The PDK used here is IHP SG13G2 with a modified .lib file: the timing, capacitance and power values were changed, while the .lef, .gds and wire RC files are unchanged. All results below are for the modified .lib, and differ from what the original PDK gives.

`src/rtl/rot_pkg.sv`:
```
// Types and constants shared by the rotate command front-ends and the rotator-side wrapper.
package rot_pkg;

  localparam int ROT_W   = 32;
  localparam int SHIFT_W = 5;

  localparam logic DIR_LEFT  = 1'b0;
  localparam logic DIR_RIGHT = 1'b1;

  // Normalized rotate command as held in the queue: {dir, shift, data}.
  typedef struct packed {
    logic               dir;
    logic [SHIFT_W-1:0] shift;
    logic [ROT_W-1:0]   data;
  } rot_cmd_t;

endpackage

```
`src/rtl/rot_amount_norm.sv`:
```
// Converts a signed 6-bit rotate amount into a direction bit and a 5-bit shift.
module rot_amount_norm
  import rot_pkg::*;
#(
  parameter int CANON_LEFT = 0
) (
  input  logic [5:0]         amount_i,
  output logic               dir_o,
  output logic [SHIFT_W-1:0] shift_o
);

  logic [SHIFT_W-1:0] mag;

  always_comb begin
    // Negate in 7 bits so -32 is handled cleanly; only the low 5 bits matter.
    mag     = SHIFT_W'(7'd0 - {amount_i[5], amount_i});
    dir_o   = DIR_LEFT;
    shift_o = amount_i[SHIFT_W-1:0];
    if ((CANON_LEFT == 0) && amount_i[5]) begin
      dir_o   = DIR_RIGHT;
      shift_o = mag;
    end
  end

endmodule

```
`src/rtl/rot_cmd_queue.sv`:
```
// Command FIFO in front of the 32-bit rotator: normalizes signed amounts at push and
// presents the head entry as direct rotator drives under a valid/ready handshake.
module rot_cmd_queue
  import rot_pkg::*;
#(
  parameter int DEPTH      = 4,
  parameter int CANON_LEFT = 0
) (
  input  logic                     clk,
  input  logic                     rst_n,
  input  logic                     flush,
  input  logic                     cmd_valid,
  output logic                     cmd_ready,
  input  logic [31:0]              cmd_data,
  input  logic [5:0]               cmd_amount,
  output logic                     out_valid,
  input  logic                     out_ready,
  output logic [31:0]              out_data,
  output logic [4:0]               out_shift,
  output logic                     out_dir,
  output logic [$clog2(DEPTH):0]   count
);

  localparam int AW = $clog2(DEPTH);
  localparam int CW = AW + 1;

  rot_cmd_t        mem_q [DEPTH];
  logic [AW-1:0]   rd_ptr_q, rd_ptr_d;
  logic [AW-1:0]   wr_ptr_q, wr_ptr_d;
  logic [CW-1:0]   count_q, count_d;

  logic            norm_dir;
  logic [4:0]      norm_shift;
  rot_cmd_t        push_entry;
  rot_cmd_t        head;
  logic            push;
  logic            pop;

  rot_amount_norm #(
    .CANON_LEFT(CANON_LEFT)
  ) u_norm (
    .amount_i(cmd_amount),
    .dir_o   (norm_dir),
    .shift_o (norm_shift)
  );

  assign push_entry = '{dir: norm_dir, shift: norm_shift, data: cmd_data};

  // Ready depends on occupancy only, so a full queue never accepts in a pop cycle.
  assign cmd_ready = (count_q != CW'(DEPTH));
  assign out_valid = (count_q != '0);
  assign push      = cmd_valid && cmd_ready;
  assign pop       = out_valid && out_ready;

  always_comb begin
    rd_ptr_d = rd_ptr_q;
    wr_ptr_d = wr_ptr_q;
    count_d  = count_q;
    if (flush) begin
      rd_ptr_d = '0;
      wr_ptr_d = '0;
      count_d  = '0;
    end else begin
      if (push) wr_ptr_d = wr_ptr_q + AW'(1);
      if (pop)  rd_ptr_d = rd_ptr_q + AW'(1);
      case ({push, pop})
        2'b10:   count_d = count_q + CW'(1);
        2'b01:   count_d = count_q - CW'(1);
        default: count_d = count_q;
      endcase
    end
  end

  always_ff @(posedge clk or negedge rst_n) begin
    if (!rst_n) begin
      rd_ptr_q <= '0;
      wr_ptr_q <= '0;
      count_q  <= '0;
    end else begin
      rd_ptr_q <= rd_ptr_d;
      wr_ptr_q <= wr_ptr_d;
      count_q  <= count_d;
    end
  end

  // Storage carries no reset so it maps onto plain distributed/block memory.
  always_ff @(posedge clk) begin
    if (push && !flush) begin
      mem_q[wr_ptr_q] <= push_entry;
    end
  end

  assign head      = mem_q[rd_ptr_q];
  assign out_data  = head.data;
  assign out_shift = head.shift;
  assign out_dir   = head.dir;
  assign count     = count_q;

  a_count_bound : assert property (@(posedge clk) disable iff (!rst_n) count_q <= CW'(DEPTH));

endmodule

```
`config.mk`:
```
export PLATFORM = ihp-sg13g2
export DESIGN_NAME = rot_cmd_queue
export DESIGN_NICKNAME = d
export VERILOG_FILES = /design/src/rtl/rot_pkg.sv /design/src/rtl/rot_amount_norm.sv /design/src/rtl/rot_cmd_queue.sv
export SDC_FILE = /design/constraint.sdc
export NUM_CORES = 1
export LEC_CHECK = 0
export ABC_CLOCK_PERIOD_IN_PS = 1060
export BUFFER_PORTS_ARGS = -buffer_cell sg13g2_buf_2
export CAP_MARGIN = 0
export CORE_ASPECT_RATIO = 1.2
export CORE_MARGIN = 25
export CORE_UTILIZATION = 58
export DETAILED_ROUTE_END_ITERATION = 8
export GPL_ROUTABILITY_DRIVEN = 0
export LIB_FILES = /design/modified/sg13g2_stdcell_typ_1p20V_25C.lib
export PLACE_DENSITY = 0.84
export REMOVE_ABC_BUFFERS = 1
export SLEW_MARGIN = 20
export SYNTH_ARGS = -nofsm -noshare
export SYNTH_HDL_FRONTEND = slang
export SYNTH_SLANG_ARGS = --single-unit
export TNS_END_PERCENT = 20
```
`constraint.sdc`:
```
create_clock -name clk -period 1.06 [get_ports clk]
set_clock_uncertainty 0.1 [all_clocks]
set_input_delay 0.053 -clock clk [delete_from_list [all_inputs] [get_ports clk]]
set_output_delay 0.053 -clock clk [all_outputs]
set_load 0.03 [all_outputs]
```
`ihp-sg13g2_excerpts/config.mk`:
```
# Excerpt of ihp-sg13g2/config.mk
# A value set with ?= is a default, which the design's own settings replace.
export DONT_USE_CELLS += \
sg13g2_lgcp_1 \
sg13g2_sighold \
sg13g2_slgcp_1 \
sg13g2_dfrbp_2
export CORE_MARGIN ?= 17.5
export PLACE_DENSITY ?= 0.65
export MIN_ROUTING_LAYER    ?= Metal2
export MAX_ROUTING_LAYER    ?= Metal5
```
`ihp-sg13g2_excerpts/tech.lef`:
```
# Excerpt of ihp-sg13g2/lef/sg13g2_tech.lef
LAYER Metal1
  TYPE ROUTING ;
  DIRECTION HORIZONTAL ;
  PITCH 0.42 ;
  WIDTH 0.16 ;
END Metal1
LAYER Metal2
  TYPE ROUTING ;
  DIRECTION VERTICAL ;
  PITCH 0.48 ;
  WIDTH 0.20 ;
END Metal2
LAYER Metal3
  TYPE ROUTING ;
  DIRECTION HORIZONTAL ;
  PITCH 0.42 ;
  WIDTH 0.20 ;
END Metal3
LAYER Metal4
  TYPE ROUTING ;
  DIRECTION VERTICAL ;
  PITCH 0.48 ;
  WIDTH 0.20 ;
END Metal4
LAYER Metal5
  TYPE ROUTING ;
  DIRECTION HORIZONTAL ;
  PITCH 0.42 ;
  WIDTH 0.20 ;
END Metal5
# Excerpt of ihp-sg13g2/lef/sg13g2_stdcell.lef
SITE CoreSite
  CLASS CORE ;
  SIZE 0.48 BY 3.78 ;
END CoreSite
```
`ihp-sg13g2_excerpts/setRC.tcl`:
```
# Excerpt of ihp-sg13g2/setRC.tcl
# Resistance in kohm and capacitance in pF, per um of wire. Final timing uses extracted values instead.
set_layer_rc -layer Metal2 -resistance 2.53519E-03 -capacitance 1.69121E-04
set_layer_rc -layer Metal3 -resistance 1.54329E-03 -capacitance 1.82832E-04
set_layer_rc -layer Metal4 -resistance 6.31424E-04 -capacitance 1.66454E-04
set_layer_rc -layer Metal5 -resistance 6.84051E-04 -capacitance 8.57431E-05
set_wire_rc -signal -resistance 2.07259E-03 -capacitance 1.73072E-04
set_wire_rc -clock -resistance 2.48603E-03 -capacitance 1.44812E-04
```
`ihp-sg13g2_excerpts/modified/cells.lib`:
```
/* modified .lib: these are not the original PDK's values */
/* Excerpt of the modified library that the flow read. Cells: for some kinds of gate, the type with
   the most total area after synthesis. Some cells of the worst setup path after synthesis are
   included. Delay tables are given for some arcs of that path, cut to the rows and columns near its
   slews and loads. Where several tables fit an arc's edges, the slowest sets its delay; tables that
   set no delay on this path are left out. Further tables are examples, with their first few index
   points only. Everything else is left out. */
/* /design/modified/sg13g2_stdcell_typ_1p20V_25C.lib (modified) */
library (sg13g2_stdcell_typ_1p20V_25C) {
  delay_model : table_lookup;
  capacitive_load_unit (1,pf);
  leakage_power_unit : "1pW";
  time_unit : "1ns";
  voltage_unit : "1V";
  input_threshold_pct_fall : 50;
  input_threshold_pct_rise : 50;
  nom_voltage : 1.2;
  output_threshold_pct_fall : 50;
  output_threshold_pct_rise : 50;
  slew_lower_threshold_pct_fall : 20;
  slew_lower_threshold_pct_rise : 20;
  slew_upper_threshold_pct_fall : 80;
  slew_upper_threshold_pct_rise : 80;
  power_lut_template (POWER_7x7ds1) {
    variable_1 : input_transition_time;
    variable_2 : total_output_net_capacitance;
  }
  lu_table_template (TIMING_DELAY_7x7ds1) {
    variable_1 : input_net_transition;
    variable_2 : total_output_net_capacitance;
  }
  power_lut_template (passive_POWER_7x1ds1) {
    variable_1 : input_transition_time;
  }
  cell (sg13g2_a21oi_1) {
    area : 9.072;
    cell_leakage_power : 67.5414;
    pin (Y) {
      direction : "output";
      function : "!((A1*A2)+B1)";
      max_capacitance : 0.3;
    }
    pin (A1) {
      direction : "input";
      capacitance : 0.00274267;
      rise_capacitance : 0.00271719;
      fall_capacitance : 0.00276815;
    }
    pin (A2) {
      direction : "input";
      capacitance : 0.00277504;
      rise_capacitance : 0.0028172;
      fall_capacitance : 0.00273288;
    }
    pin (B1) {
      direction : "input";
      capacitance : 0.00261924;
      rise_capacitance : 0.00268341;
      fall_capacitance : 0.00255509;
    }
  }
  cell (sg13g2_a21oi_2) {
    area : 14.5152;
    pin (Y) {
      direction : "output";
      function : "!((A1*A2)+B1)";
      max_capacitance : 0.6;
      timing () {
        related_pin : "A2";
        timing_sense : negative_unate;
        timing_type : combinational;
        cell_rise (TIMING_DELAY_7x7ds1) {
          index_1 ("0.0186, 0.0966");
          index_2 ("0.001, 0.0468");
          values ( \
            "0.0351868, 0.128149", \
            "0.0541985, 0.151011" \
          );
        }
      }
    }
    pin (A1) {
      direction : "input";
      capacitance : 0.00528987;
      rise_capacitance : 0.00523988;
      fall_capacitance : 0.00533984;
    }
    pin (A2) {
      direction : "input";
      capacitance : 0.00553305;
      rise_capacitance : 0.00561594;
      fall_capacitance : 0.00545017;
    }
    pin (B1) {
      direction : "input";
      capacitance : 0.0051325;
      rise_capacitance : 0.0052613;
      fall_capacitance : 0.00500369;
    }
  }
  cell (sg13g2_and4_1) {
    area : 14.5152;
    cell_leakage_power : 103.298;
    pin (X) {
      direction : "output";
      function : "(A*B*C*D)";
      max_capacitance : 0.3;
      timing () {
        related_pin : "A";
        timing_sense : positive_unate;
        timing_type : combinational;
        cell_rise (TIMING_DELAY_7x7ds1) {
          index_1 ("0.0186, 0.0966, 0.174");
          index_2 ("0.001, 0.0234");
          values ( \
            "0.0944399, 0.163219", \
            "0.119404, 0.188753", \
            "0.139793, 0.209903" \
          );
        }
      }
    }
    pin (A) {
      direction : "input";
      capacitance : 0.00220389;
      rise_capacitance : 0.00219145;
      fall_capacitance : 0.00221632;
    }
    pin (B) {
      direction : "input";
      capacitance : 0.00232108;
      rise_capacitance : 0.00235314;
      fall_capacitance : 0.00228902;
    }
    pin (C) {
      direction : "input";
      capacitance : 0.00231681;
      rise_capacitance : 0.00235752;
      fall_capacitance : 0.00227609;
    }
    pin (D) {
      direction : "input";
      capacitance : 0.00232421;
      rise_capacitance : 0.0023737;
      fall_capacitance : 0.00227471;
    }
  }
  cell (sg13g2_buf_1) {
    area : 7.2576;
    cell_leakage_power : 68.3965;
    pin (X) {
      direction : "output";
      function : "A";
      max_capacitance : 0.3;
      internal_power () {
        related_pin : "A";
        rise_power (POWER_7x7ds1) {
          index_1 ("0.0186, 0.0966, 0.174");
          index_2 ("0.001, 0.0234, 0.039");
          values ( \
            "0.00651444, 0.00698184, 0.00696983", \
            "0.00620508, 0.00658819, 0.00667574", \
            "0.00624839, 0.00652943, 0.00653926" \
          );
        }
      }
    }
    pin (A) {
      direction : "input";
      capacitance : 0.00226339;
      rise_capacitance : 0.00229273;
      fall_capacitance : 0.00223405;
    }
  }
  cell (sg13g2_buf_4) {
    area : 14.5152;
    pin (X) {
      direction : "output";
      function : "A";
      max_capacitance : 1.2;
      timing () {
        related_pin : "A";
        timing_sense : positive_unate;
        timing_type : combinational;
        cell_fall (TIMING_DELAY_7x7ds1) {
          index_1 ("0.0186, 0.0966");
          index_2 ("0.001, 0.0936");
          values ( \
            "0.0537024, 0.108916", \
            "0.0858668, 0.141947" \
          );
        }
      }
    }
    pin (A) {
      direction : "input";
      capacitance : 0.00370215;
      rise_capacitance : 0.0038592;
      fall_capacitance : 0.00354511;
    }
  }
  cell (sg13g2_dfrbpq_1) {
    area : 48.9888;
    cell_leakage_power : 250.153;
    pin (Q) {
      direction : "output";
      function : "IQ";
      max_capacitance : 0.3;
      timing () {
        related_pin : "CLK";
        timing_sense : non_unate;
        timing_type : rising_edge;
        cell_rise (TIMING_DELAY_7x7ds1) {
          index_1 ("0.0186, 0.0966");
          index_2 ("0.0234, 0.039");
          values ( \
            "0.192754, 0.230439", \
            "0.225941, 0.263727" \
          );
        }
      }
    }
    pin (CLK) {
      direction : "input";
      capacitance : 0.00307434;
      rise_capacitance : 0.00329598;
      fall_capacitance : 0.00281577;
      internal_power () {
        rise_power (passive_POWER_7x1ds1) {
          index_1 ("0.0186, 0.0966, 0.174");
          values ( \
            "0.00994212, 0.00959445, 0.00961821" \
          );
        }
      }
    }
    pin (D) {
      direction : "input";
      capacitance : 0.00157578;
      rise_capacitance : 0.00156458;
      fall_capacitance : 0.00158699;
    }
    pin (RESET_B) {
      direction : "input";
      capacitance : 0.00564619;
      rise_capacitance : 0.00565721;
      fall_capacitance : 0.005637;
    }
    ff (IQ,IQN) {
      clear : "RESET_B'";
      clocked_on : "CLK";
      next_state : "D";
    }
  }
  cell (sg13g2_inv_1) {
    area : 5.4432;
    cell_leakage_power : 27.0914;
    pin (Y) {
      direction : "output";
      function : "!(A)";
      max_capacitance : 0.3;
      timing () {
        related_pin : "A";
        timing_sense : negative_unate;
        timing_type : combinational;
        cell_rise (TIMING_DELAY_7x7ds1) {
          index_1 ("0.0186, 0.0966");
          index_2 ("0.001, 0.0234");
          values ( \
            "0.0162461, 0.0670686", \
            "0.0314684, 0.100629" \
          );
        }
      }
    }
    pin (A) {
      direction : "input";
      capacitance : 0.00237998;
      rise_capacitance : 0.00242294;
      fall_capacitance : 0.00233704;
    }
  }
  cell (sg13g2_mux2_1) {
    area : 18.144;
    cell_leakage_power : 91.1454;
    pin (X) {
      direction : "output";
      function : "(!S*A0)+(S*A1)";
      max_capacitance : 0.3;
      timing () {
        related_pin : "S";
        timing_sense : negative_unate;
        timing_type : combinational;
        when : "(A0 * !A1)";
        cell_rise (TIMING_DELAY_7x7ds1) {
          index_1 ("0.0186, 0.0966");
          index_2 ("0.001, 0.0234");
          values ( \
            "0.0554698, 0.0887059", \
            "0.0714542, 0.10474" \
          );
        }
      }
      internal_power () {
        related_pin : "S";
        rise_power (POWER_7x7ds1) {
          index_1 ("0.0186, 0.0966, 0.174");
          index_2 ("0.001, 0.0234");
          values ( \
            "0.00707988, 0.00737675", \
            "0.00700864, 0.00729045", \
            "0.0069843, 0.00721089" \
          );
        }
      }
    }
    pin (A0) {
      direction : "input";
      capacitance : 0.00228005;
      rise_capacitance : 0.00231487;
      fall_capacitance : 0.00224523;
    }
    pin (A1) {
      direction : "input";
      capacitance : 0.00236538;
      rise_capacitance : 0.00240006;
      fall_capacitance : 0.0023307;
    }
    pin (S) {
      direction : "input";
      capacitance : 0.00414125;
      rise_capacitance : 0.0041792;
      fall_capacitance : 0.0041033;
    }
  }
  cell (sg13g2_nand2_1) {
    area : 7.2576;
    cell_leakage_power : 39.8103;
    pin (Y) {
      direction : "output";
      function : "!(A*B)";
      max_capacitance : 0.3;
    }
    pin (A) {
      direction : "input";
      capacitance : 0.0024819;
      rise_capacitance : 0.00251777;
      fall_capacitance : 0.00244603;
    }
    pin (B) {
      direction : "input";
      capacitance : 0.00256118;
      rise_capacitance : 0.00266259;
      fall_capacitance : 0.00245977;
    }
  }
  cell (sg13g2_nand4_1) {
    area : 10.8864;
    pin (Y) {
      direction : "output";
      function : "!(A*B*C*D)";
      max_capacitance : 0.3;
      timing () {
        related_pin : "D";
        timing_sense : negative_unate;
        timing_type : combinational;
        cell_fall (TIMING_DELAY_7x7ds1) {
          index_1 ("0.0186, 0.0966");
          index_2 ("0.001, 0.0234");
          values ( \
            "0.066365, 0.208712", \
            "0.0870352, 0.231988" \
          );
        }
      }
    }
    pin (A) {
      direction : "input";
      capacitance : 0.00246909;
      rise_capacitance : 0.00249612;
      fall_capacitance : 0.00244204;
    }
    pin (B) {
      direction : "input";
      capacitance : 0.00258889;
      rise_capacitance : 0.002672;
      fall_capacitance : 0.00250577;
    }
    pin (C) {
      direction : "input";
      capacitance : 0.002605;
      rise_capacitance : 0.00269904;
      fall_capacitance : 0.00251096;
    }
    pin (D) {
      direction : "input";
      capacitance : 0.00257943;
      rise_capacitance : 0.00268429;
      fall_capacitance : 0.00247458;
    }
  }
  cell (sg13g2_nor2_1) {
    area : 7.2576;
    cell_leakage_power : 65.5096;
    pin (Y) {
      direction : "output";
      function : "!(A+B)";
      max_capacitance : 0.3;
      timing () {
        related_pin : "A";
        timing_sense : negative_unate;
        timing_type : combinational;
        cell_fall (TIMING_DELAY_7x7ds1) {
          index_1 ("0.0186, 0.0966");
          index_2 ("0.001, 0.0234");
          values ( \
            "0.0176029, 0.0536616", \
            "0.0360057, 0.0862729" \
          );
        }
      }
    }
    pin (A) {
      direction : "input";
      capacitance : 0.00231092;
      rise_capacitance : 0.00228926;
      fall_capacitance : 0.00233258;
    }
    pin (B) {
      direction : "input";
      capacitance : 0.00221849;
      rise_capacitance : 0.00227451;
      fall_capacitance : 0.00216246;
    }
  }
  cell (sg13g2_o21ai_1) {
    area : 9.072;
    cell_leakage_power : 78.5168;
    pin (Y) {
      direction : "output";
      function : "!((A1+A2)*B1)";
      max_capacitance : 0.3;
      timing () {
        related_pin : "A1";
        timing_sense : negative_unate;
        timing_type : combinational;
        cell_rise (TIMING_DELAY_7x7ds1) {
          index_1 ("0.0186, 0.0966, 0.174");
          index_2 ("0.001, 0.0234, 0.039");
          values ( \
            "0.046789, 0.156539, 0.231689", \
            "0.0667438, 0.179222, 0.25457", \
            "0.0797188, 0.198635, 0.274259" \
          );
        }
      }
    }
    pin (A1) {
      direction : "input";
      capacitance : 0.00377614;
      rise_capacitance : 0.00387988;
      fall_capacitance : 0.00367239;
    }
    pin (A2) {
      direction : "input";
      capacitance : 0.00374147;
      rise_capacitance : 0.00395084;
      fall_capacitance : 0.0035321;
    }
    pin (B1) {
      direction : "input";
      capacitance : 0.00359479;
      rise_capacitance : 0.00369557;
      fall_capacitance : 0.003494;
    }
  }
  cell (sg13g2_or2_1) {
    area : 9.072;
    cell_leakage_power : 47.1069;
    pin (X) {
      direction : "output";
      function : "(A+B)";
      max_capacitance : 0.3;
      timing () {
        related_pin : "A";
        timing_sense : positive_unate;
        timing_type : combinational;
        cell_rise (TIMING_DELAY_7x7ds1) {
          index_1 ("0.0186, 0.0966");
          index_2 ("0.001, 0.0234");
          values ( \
            "0.0434024, 0.0942026", \
            "0.0720184, 0.123222" \
          );
        }
      }
    }
    pin (A) {
      direction : "input";
      capacitance : 0.00209844;
      rise_capacitance : 0.00209041;
      fall_capacitance : 0.00210646;
    }
    pin (B) {
      direction : "input";
      capacitance : 0.00195255;
      rise_capacitance : 0.00199662;
      fall_capacitance : 0.00190848;
    }
  }
  cell (sg13g2_tiehi) {
    area : 7.2576;
    cell_leakage_power : 36.5816;
    pin (L_HI) {
      direction : "output";
      function : "1";
    }
  }
  cell (sg13g2_xnor2_1) {
    area : 14.5152;
    cell_leakage_power : 126.599;
    pin (Y) {
      direction : "output";
      function : "!(A^B)";
      max_capacitance : 0.3;
      timing () {
        related_pin : "A";
        timing_sense : non_unate;
        timing_type : combinational;
        cell_rise (TIMING_DELAY_7x7ds1) {
          index_1 ("0.0186, 0.0966, 0.174");
          index_2 ("0.001, 0.0234");
          values ( \
            "0.0435169, 0.149132", \
            "0.0655502, 0.174866", \
            "0.0792378, 0.197094" \
          );
        }
      }
    }
    pin (A) {
      direction : "input";
      capacitance : 0.00500339;
      rise_capacitance : 0.00503293;
      fall_capacitance : 0.00497385;
    }
    pin (B) {
      direction : "input";
      capacitance : 0.0045286;
      rise_capacitance : 0.00454755;
      fall_capacitance : 0.00450964;
    }
  }
}
```
# results with the modified .lib
# Word level (Yosys, flattened, before mapping)
# Memories as Yosys holds them, arrays and structs flattened.
# Cells that the tools add are included.
# word_totals
n_memories	1
romBits	0
in_bits	43
ff_bits	7
ramBits	152
latchBits	0
elab_cells	30
out_inout_bits	43
# classes
n_reduce_logical	8
n_div	0
mul	0
shifts	0
magnitude_cmp	0
eq_ne	3
n_bitwise	0
n_mux	10
addsub	5
# mem_list
memory	depth	word_bits	rd	rd_clocked_by_memory_dff	wr	line_no	rtl
mem_q	4	38	1	0	1	rot_cmd_queue.sv:27	rot_cmd_t mem_q [DEPTH];
# op_table
cell	n
$mux W2	4
$pmux W3 S2	1
$reduce_bool A3 Y1	2
$mux W5	1
$sub A1 B5 Y5 const A	1
$add A2 B1 Y2 const B	2
$reduce_bool A2 Y1	2
$add A3 B1 Y3 const B	1
$logic_and A1 B1 Y1	3
$mux W1	3
$mux W3	1
$ne A3 B3 Y1 const B	1
$sub A3 B1 Y3 const B	1
$eq A2 B1 Y1 const B	1
$eq A2 B2 Y1 const B	1
$logic_not A1 Y1	1

# Depth between registers and ports, before layout
# depth
depth_word	5
ltp_mapped	7
mapped_depth_nobuf	4

# By module
# A second synthesis with hierarchy kept.
# unflattened
cells_unflattened	439
hier_area_um2	12960.3
# by_module_without_submodules
module	seq_area_each_um2	cells_per_inst	area_each_um2	instances
rot_cmd_queue	7789.2	427	12836.9	1
rot_amount_norm	0.0	12	123.4	1

# Worst setup path before layout
# OpenSTA, ideal clock, no wires.
# synth_timing
kind	reg-to-reg
startpoint	register count_q[0], in the netlist count[0]
endpoint	memory mem_q[3][17] (netlist name)
stages_incl_launch_ff	8
period_less_slack_ps	1003
required_ps	861
t_arrival_ps	804
n_path_buf	3
setup_ps	99
setup_slack_ps	57
cell_sequence	dfrbpq_1 > buf_8 > nor2_1 > a21oi_2 > nand4_1 > buf_4 > buf_4 > mux2_1
# synth_via
elab_chain_cells	5
# synth_lines
element	line_no	rtl
start, declared	rot_cmd_queue.sv:30	logic [CW-1:0] count_q, count_d;
start signal, assigned	rot_cmd_queue.sv:82	count_q <= count_d;
$ne A3 B3 Y1	rot_cmd_queue.sv:50	assign cmd_ready = (count_q != CW'(DEPTH));
$logic_and A1 B1 Y1	rot_cmd_queue.sv:52	assign push = cmd_valid && cmd_ready;
$logic_and A1 B1 Y1	rot_cmd_queue.sv:88	if (push && !flush) begin
$mux W1	rot_cmd_queue.sv:88	
$mux W1 (not written as such)	rot_cmd_queue.sv:89	mem_q[wr_ptr_q] <= push_entry;
end, declared	rot_cmd_queue.sv:27	
# No other way between the ends.

# Final worst setup path
# layout_timing
startpoint	register rd_ptr_q[0]
endpoint	output port out_shift[0]
# layout_via
elab_chain_cells	1
# layout_lines
element	line_no	rtl
start, declared	rot_cmd_queue.sv:28	logic [AW-1:0] rd_ptr_q, rd_ptr_d;
start signal, assigned	rot_cmd_queue.sv:80	rd_ptr_q <= rd_ptr_d;
$mem_v2 Z4 W38	-	
end, declared	rot_cmd_queue.sv:19	output logic [4:0] out_shift,
# No other way between the ends.

# Use of the excerpt's cells after synthesis
# synth_cell_usage
cell	n	area_um2
dfrbpq_1	159	7789.2
mux2_1	152	2757.9
buf_1	17	123.4
buf_4	7	101.6
xnor2_1	5	72.6
nand2_1	9	65.3
nor2_1	5	36.3
a21oi_1	3	27.2
o21ai_1	3	27.2
or2_1	3	27.2
nand4_1	2	21.8
inv_1	3	16.3
a21oi_2	1	14.5
and4_1	1	14.5
tiehi	1	7.3
types not in the excerpt (12)	61	1701.8
total	432	12804.1

# Slew, load and delay along the worst setup path after synthesis
# OpenSTA, ideal clock, no wires.
# synth_path_start
kind	reg-to-reg
launch_clock_arrival_ns	0.0000
# synth_arcs
cell	pins	edges	input_slew_ns	load_cap_pF	cell_delay_ns
dfrbpq_1	CLK to Q	rise to rise	0.0000	0.0387	0.2218
buf_8	A to X	rise to rise	0.1430	0.0247	0.1015
nor2_1	A to Y	rise to fall	0.0272	0.0079	0.0312
a21oi_2	A2 to Y	fall to rise	0.0415	0.0225	0.0850
nand4_1	D to Y	rise to fall	0.0821	0.0058	0.1140
buf_4	A to X	fall to fall	0.0834	0.0399	0.1039
buf_4	A to X	fall to fall	0.0398	0.0410	0.0864
mux2_1	S to X	fall to rise	0.0396	0.0016	0.0606
# synth_capture
t_arrival_ns	0.8045
required_ns	0.8614
setup_slack_ns	0.0569

# results with the modified .lib
==> results_dict.tcl <==
set metrics [dict create \
    synth_top_area_share_pct 60.8 \
    fp.dieW_um 186 \
    finalNetCount 827 \
    final_common_cell "dfrbpq_1" \
    final_area_um2 17400 \
    grt_pass1_vias 5055 \
    finalCritPeriodShare_pct 99.1 \
    dp.cells 683 \
    dp_slack_ns 0.0256 \
    final_util_pct 81.1 \
    port_buffers 85 \
    wirelength_um 24600 \
    drv_fanout 1 \
    hold_start "flush" \
    synth_comb_area_leader "multiplexers" \
    ir_drop_v 0.0144 \
    layout-drive-gt1-share_pct 22.5 \
    synthFlopType "dfrbpq_1" \
    drv_slew 0 \
    area_growth_syn_to_layout_pct 35.6 \
    start_kind "register" \
    maxSlewHeadroom_pct 92.2 \
    setup_ws_ns 0.00935 \
    p_per_area_nw_per_um2 1150 \
    drc_errors 0 \
    dieArea_um2 39500 \
    core_area_um2 21400 \
    clk_latency_ns 0.31 \
    p_leak_nw 242 \
    rsz0062_at_grt "true" \
    ys_ff_latch 159 \
    muxShareOfSynthArea_pct 32.8 \
    ctsRootBufferMaster "buf_8" \
    routedWlPerCell_um 31.5 \
    synth_xor_xnor_area_share_pct 1.02 \
    grt_remaining_overflow 0 \
    track_usage_pct 8.49 \
    max_freq_mhz 952 \
    drv_cap 0 \
    fin_crit_ns 1.05 \
    grt_pass1_wl_um 37500 \
    dr.pass1.iters 4 \
    place_area_um2 14900 \
    end_kind "output port" \
    num_io_pins 86 \
    finalHoldViolCount 0 \
    hold_class "in -> reg" \
    reg2reg_from "count[1]" \
    numCtsBuffers 49 \
    fillerInstances 686 \
    yosysSeqAreaShare_pct 60.8 \
    ys_warn_count 1 \
    yosys-top-cells-area "dfrbpq_1, mux2_1, mux4_1, buf_1, buf_4" \
    antenna_found_initial 0 \
    drt_iter0_drc 181 \
    die_height_um 213 \
    start_util_pct 59.8 \
    htree_levels 5 \
    tightest_slew_ns 0.196 \
    antennaDiodeCount 0 \
    synth_area_um2 12800 \
    setup.worst_path.class "reg -> out" \
    via_count 4561 \
    violations "fanout limit" \
    final_cell_mix "dfrbpq_1, mux2_1, tiehi" \
    tapcell.inserted 0 \
    fin_cells 783 \
    cts_tree "built" \
    status "finished with violations" \
    crit_start "rd_ptr_q[0]" \
    synthSimpleGateAreaFrac_pct 2.04 \
    row_count 42 \
    ant_nets 0 \
    path_clk_slew_ns 0.03 \
    syn_avg_cell_area_um2 29.6 \
    arrival_ns 0.90 \
    hpwl_um 16900 \
    clockBufferDepth 3 \
    synth-compound-area-share_pct 0.708 \
    worst_ep_required_time_ns 0.91 \
    setup_viol 0 \
    routed_via_density 5.83 \
    clock_sinks 159 \
    yosysTopAreaCell "dfrbpq_1" \
    synth_cell_types 27 \
    grt_max_degree 17 \
    worstPathMaxFanout 7 \
    netlist_instances 432 \
]
cell families after synthesis:
logic type / count (synthesis)
other: 1
and+or+nand+nor: 30
DFF: 159
xor gates and xnor gates: 9
muxes: 190
buffers and inverters: 34
AOI/OAI and AO/OA: 9
sequential cells by signal, indices dropped and copies added (netlist names):
| register | cells |
|---|---|
| mem_q | 152 |
| count | 3 |
| rd_ptr_q | 2 |
| wr_ptr_q | 2 |
cell usage after synthesis (all sizes together), types with 2 or more instances:
library cell  count
nor2              5
or2               3
a21oi             4
a22oi             2
dfrbpq          159
mux4             38
nor3              2
mux2            152
nor2b             3
o21ai             3
nand4             2
inv               3
nand2             9
xor2              4
xnor2             5
buf              31
report_power, final:
part	total, mW	internal [mW]	switching (mW)
clock	7.21	5.13	2.08
combinational	2.84	1.59	1.25
sequential	9.85	9.28	0.566
per-layer routing:
| layer | up-vias | GRT usage, % | wire length (µm) |
|---|---|---|---|
| Metal5 | - | 0 | 0 |
| Metal1 | 2328 | - | - |
| Metal3 | 88 | 12.1 | 9790 |
| Metal2 | 2145 | 22.8 | 14300 |
| Metal4 | 0 | 0.181 | 557 |
what timing repair did:
item	4_1_cts	5_1_grt
hold buffers	44	0
pin swaps	0	1
resized for setup	12	30
endpoints found under the hold margin	166	0
setup buffers	1	7
endpoints found under the setup margin	32	101
worst max-delay path, cell delays in order, from the launching register on:
cell	delay (ns)
dfrbpq_2	0.20
buf_8	0.10
buf_1	0.08
mux4_1	0.12
buf_4	0.08
per-stage QoR:
stage	hold WS [ns]	setup TNS, ns	power (mW)
after floorplan	-0.00477	-86.50	11.4
after global placement	0.0853	0	12.2
after detailed placement	0.0934	0	12.4
after CTS	0.0842	-0.00962	19.8
after global routing	0.0743	-0.439	20.6
final	0.100	0	19.9
path summary, 6_finish.rpt:
check	end	slack (ns)	cells after the start
hold / removal	count[1]	0.1	3
hold reg to reg	mem_q[0][30]	0.12	1
max in group asynchronous	count[2]	0.66	2
min in group asynchronous	rd_ptr_q[0]	0.18	2
setup reg to reg	mem_q[3][25]	0.07	6
setup / recovery	out_shift[0]	0.009	4
final cells by class:
| class | count | area (µm²) | share of cell area [%] |
|---|---|---|---|
| Clock buffer | 50 | 1520 | 8.75 |
| Inverter | 3 | 16.3 | 0.0941 |
| Multi-Input combinational cell | 238 | 4690 | 27.0 |
| Sequential cell | 159 | 7790 | 44.9 |
| Tie cell | 152 | 1100 | 6.36 |
| Timing Repair Buffer | 181 | 2240 | 12.9 |
Power figures use the tool's default switching activity.
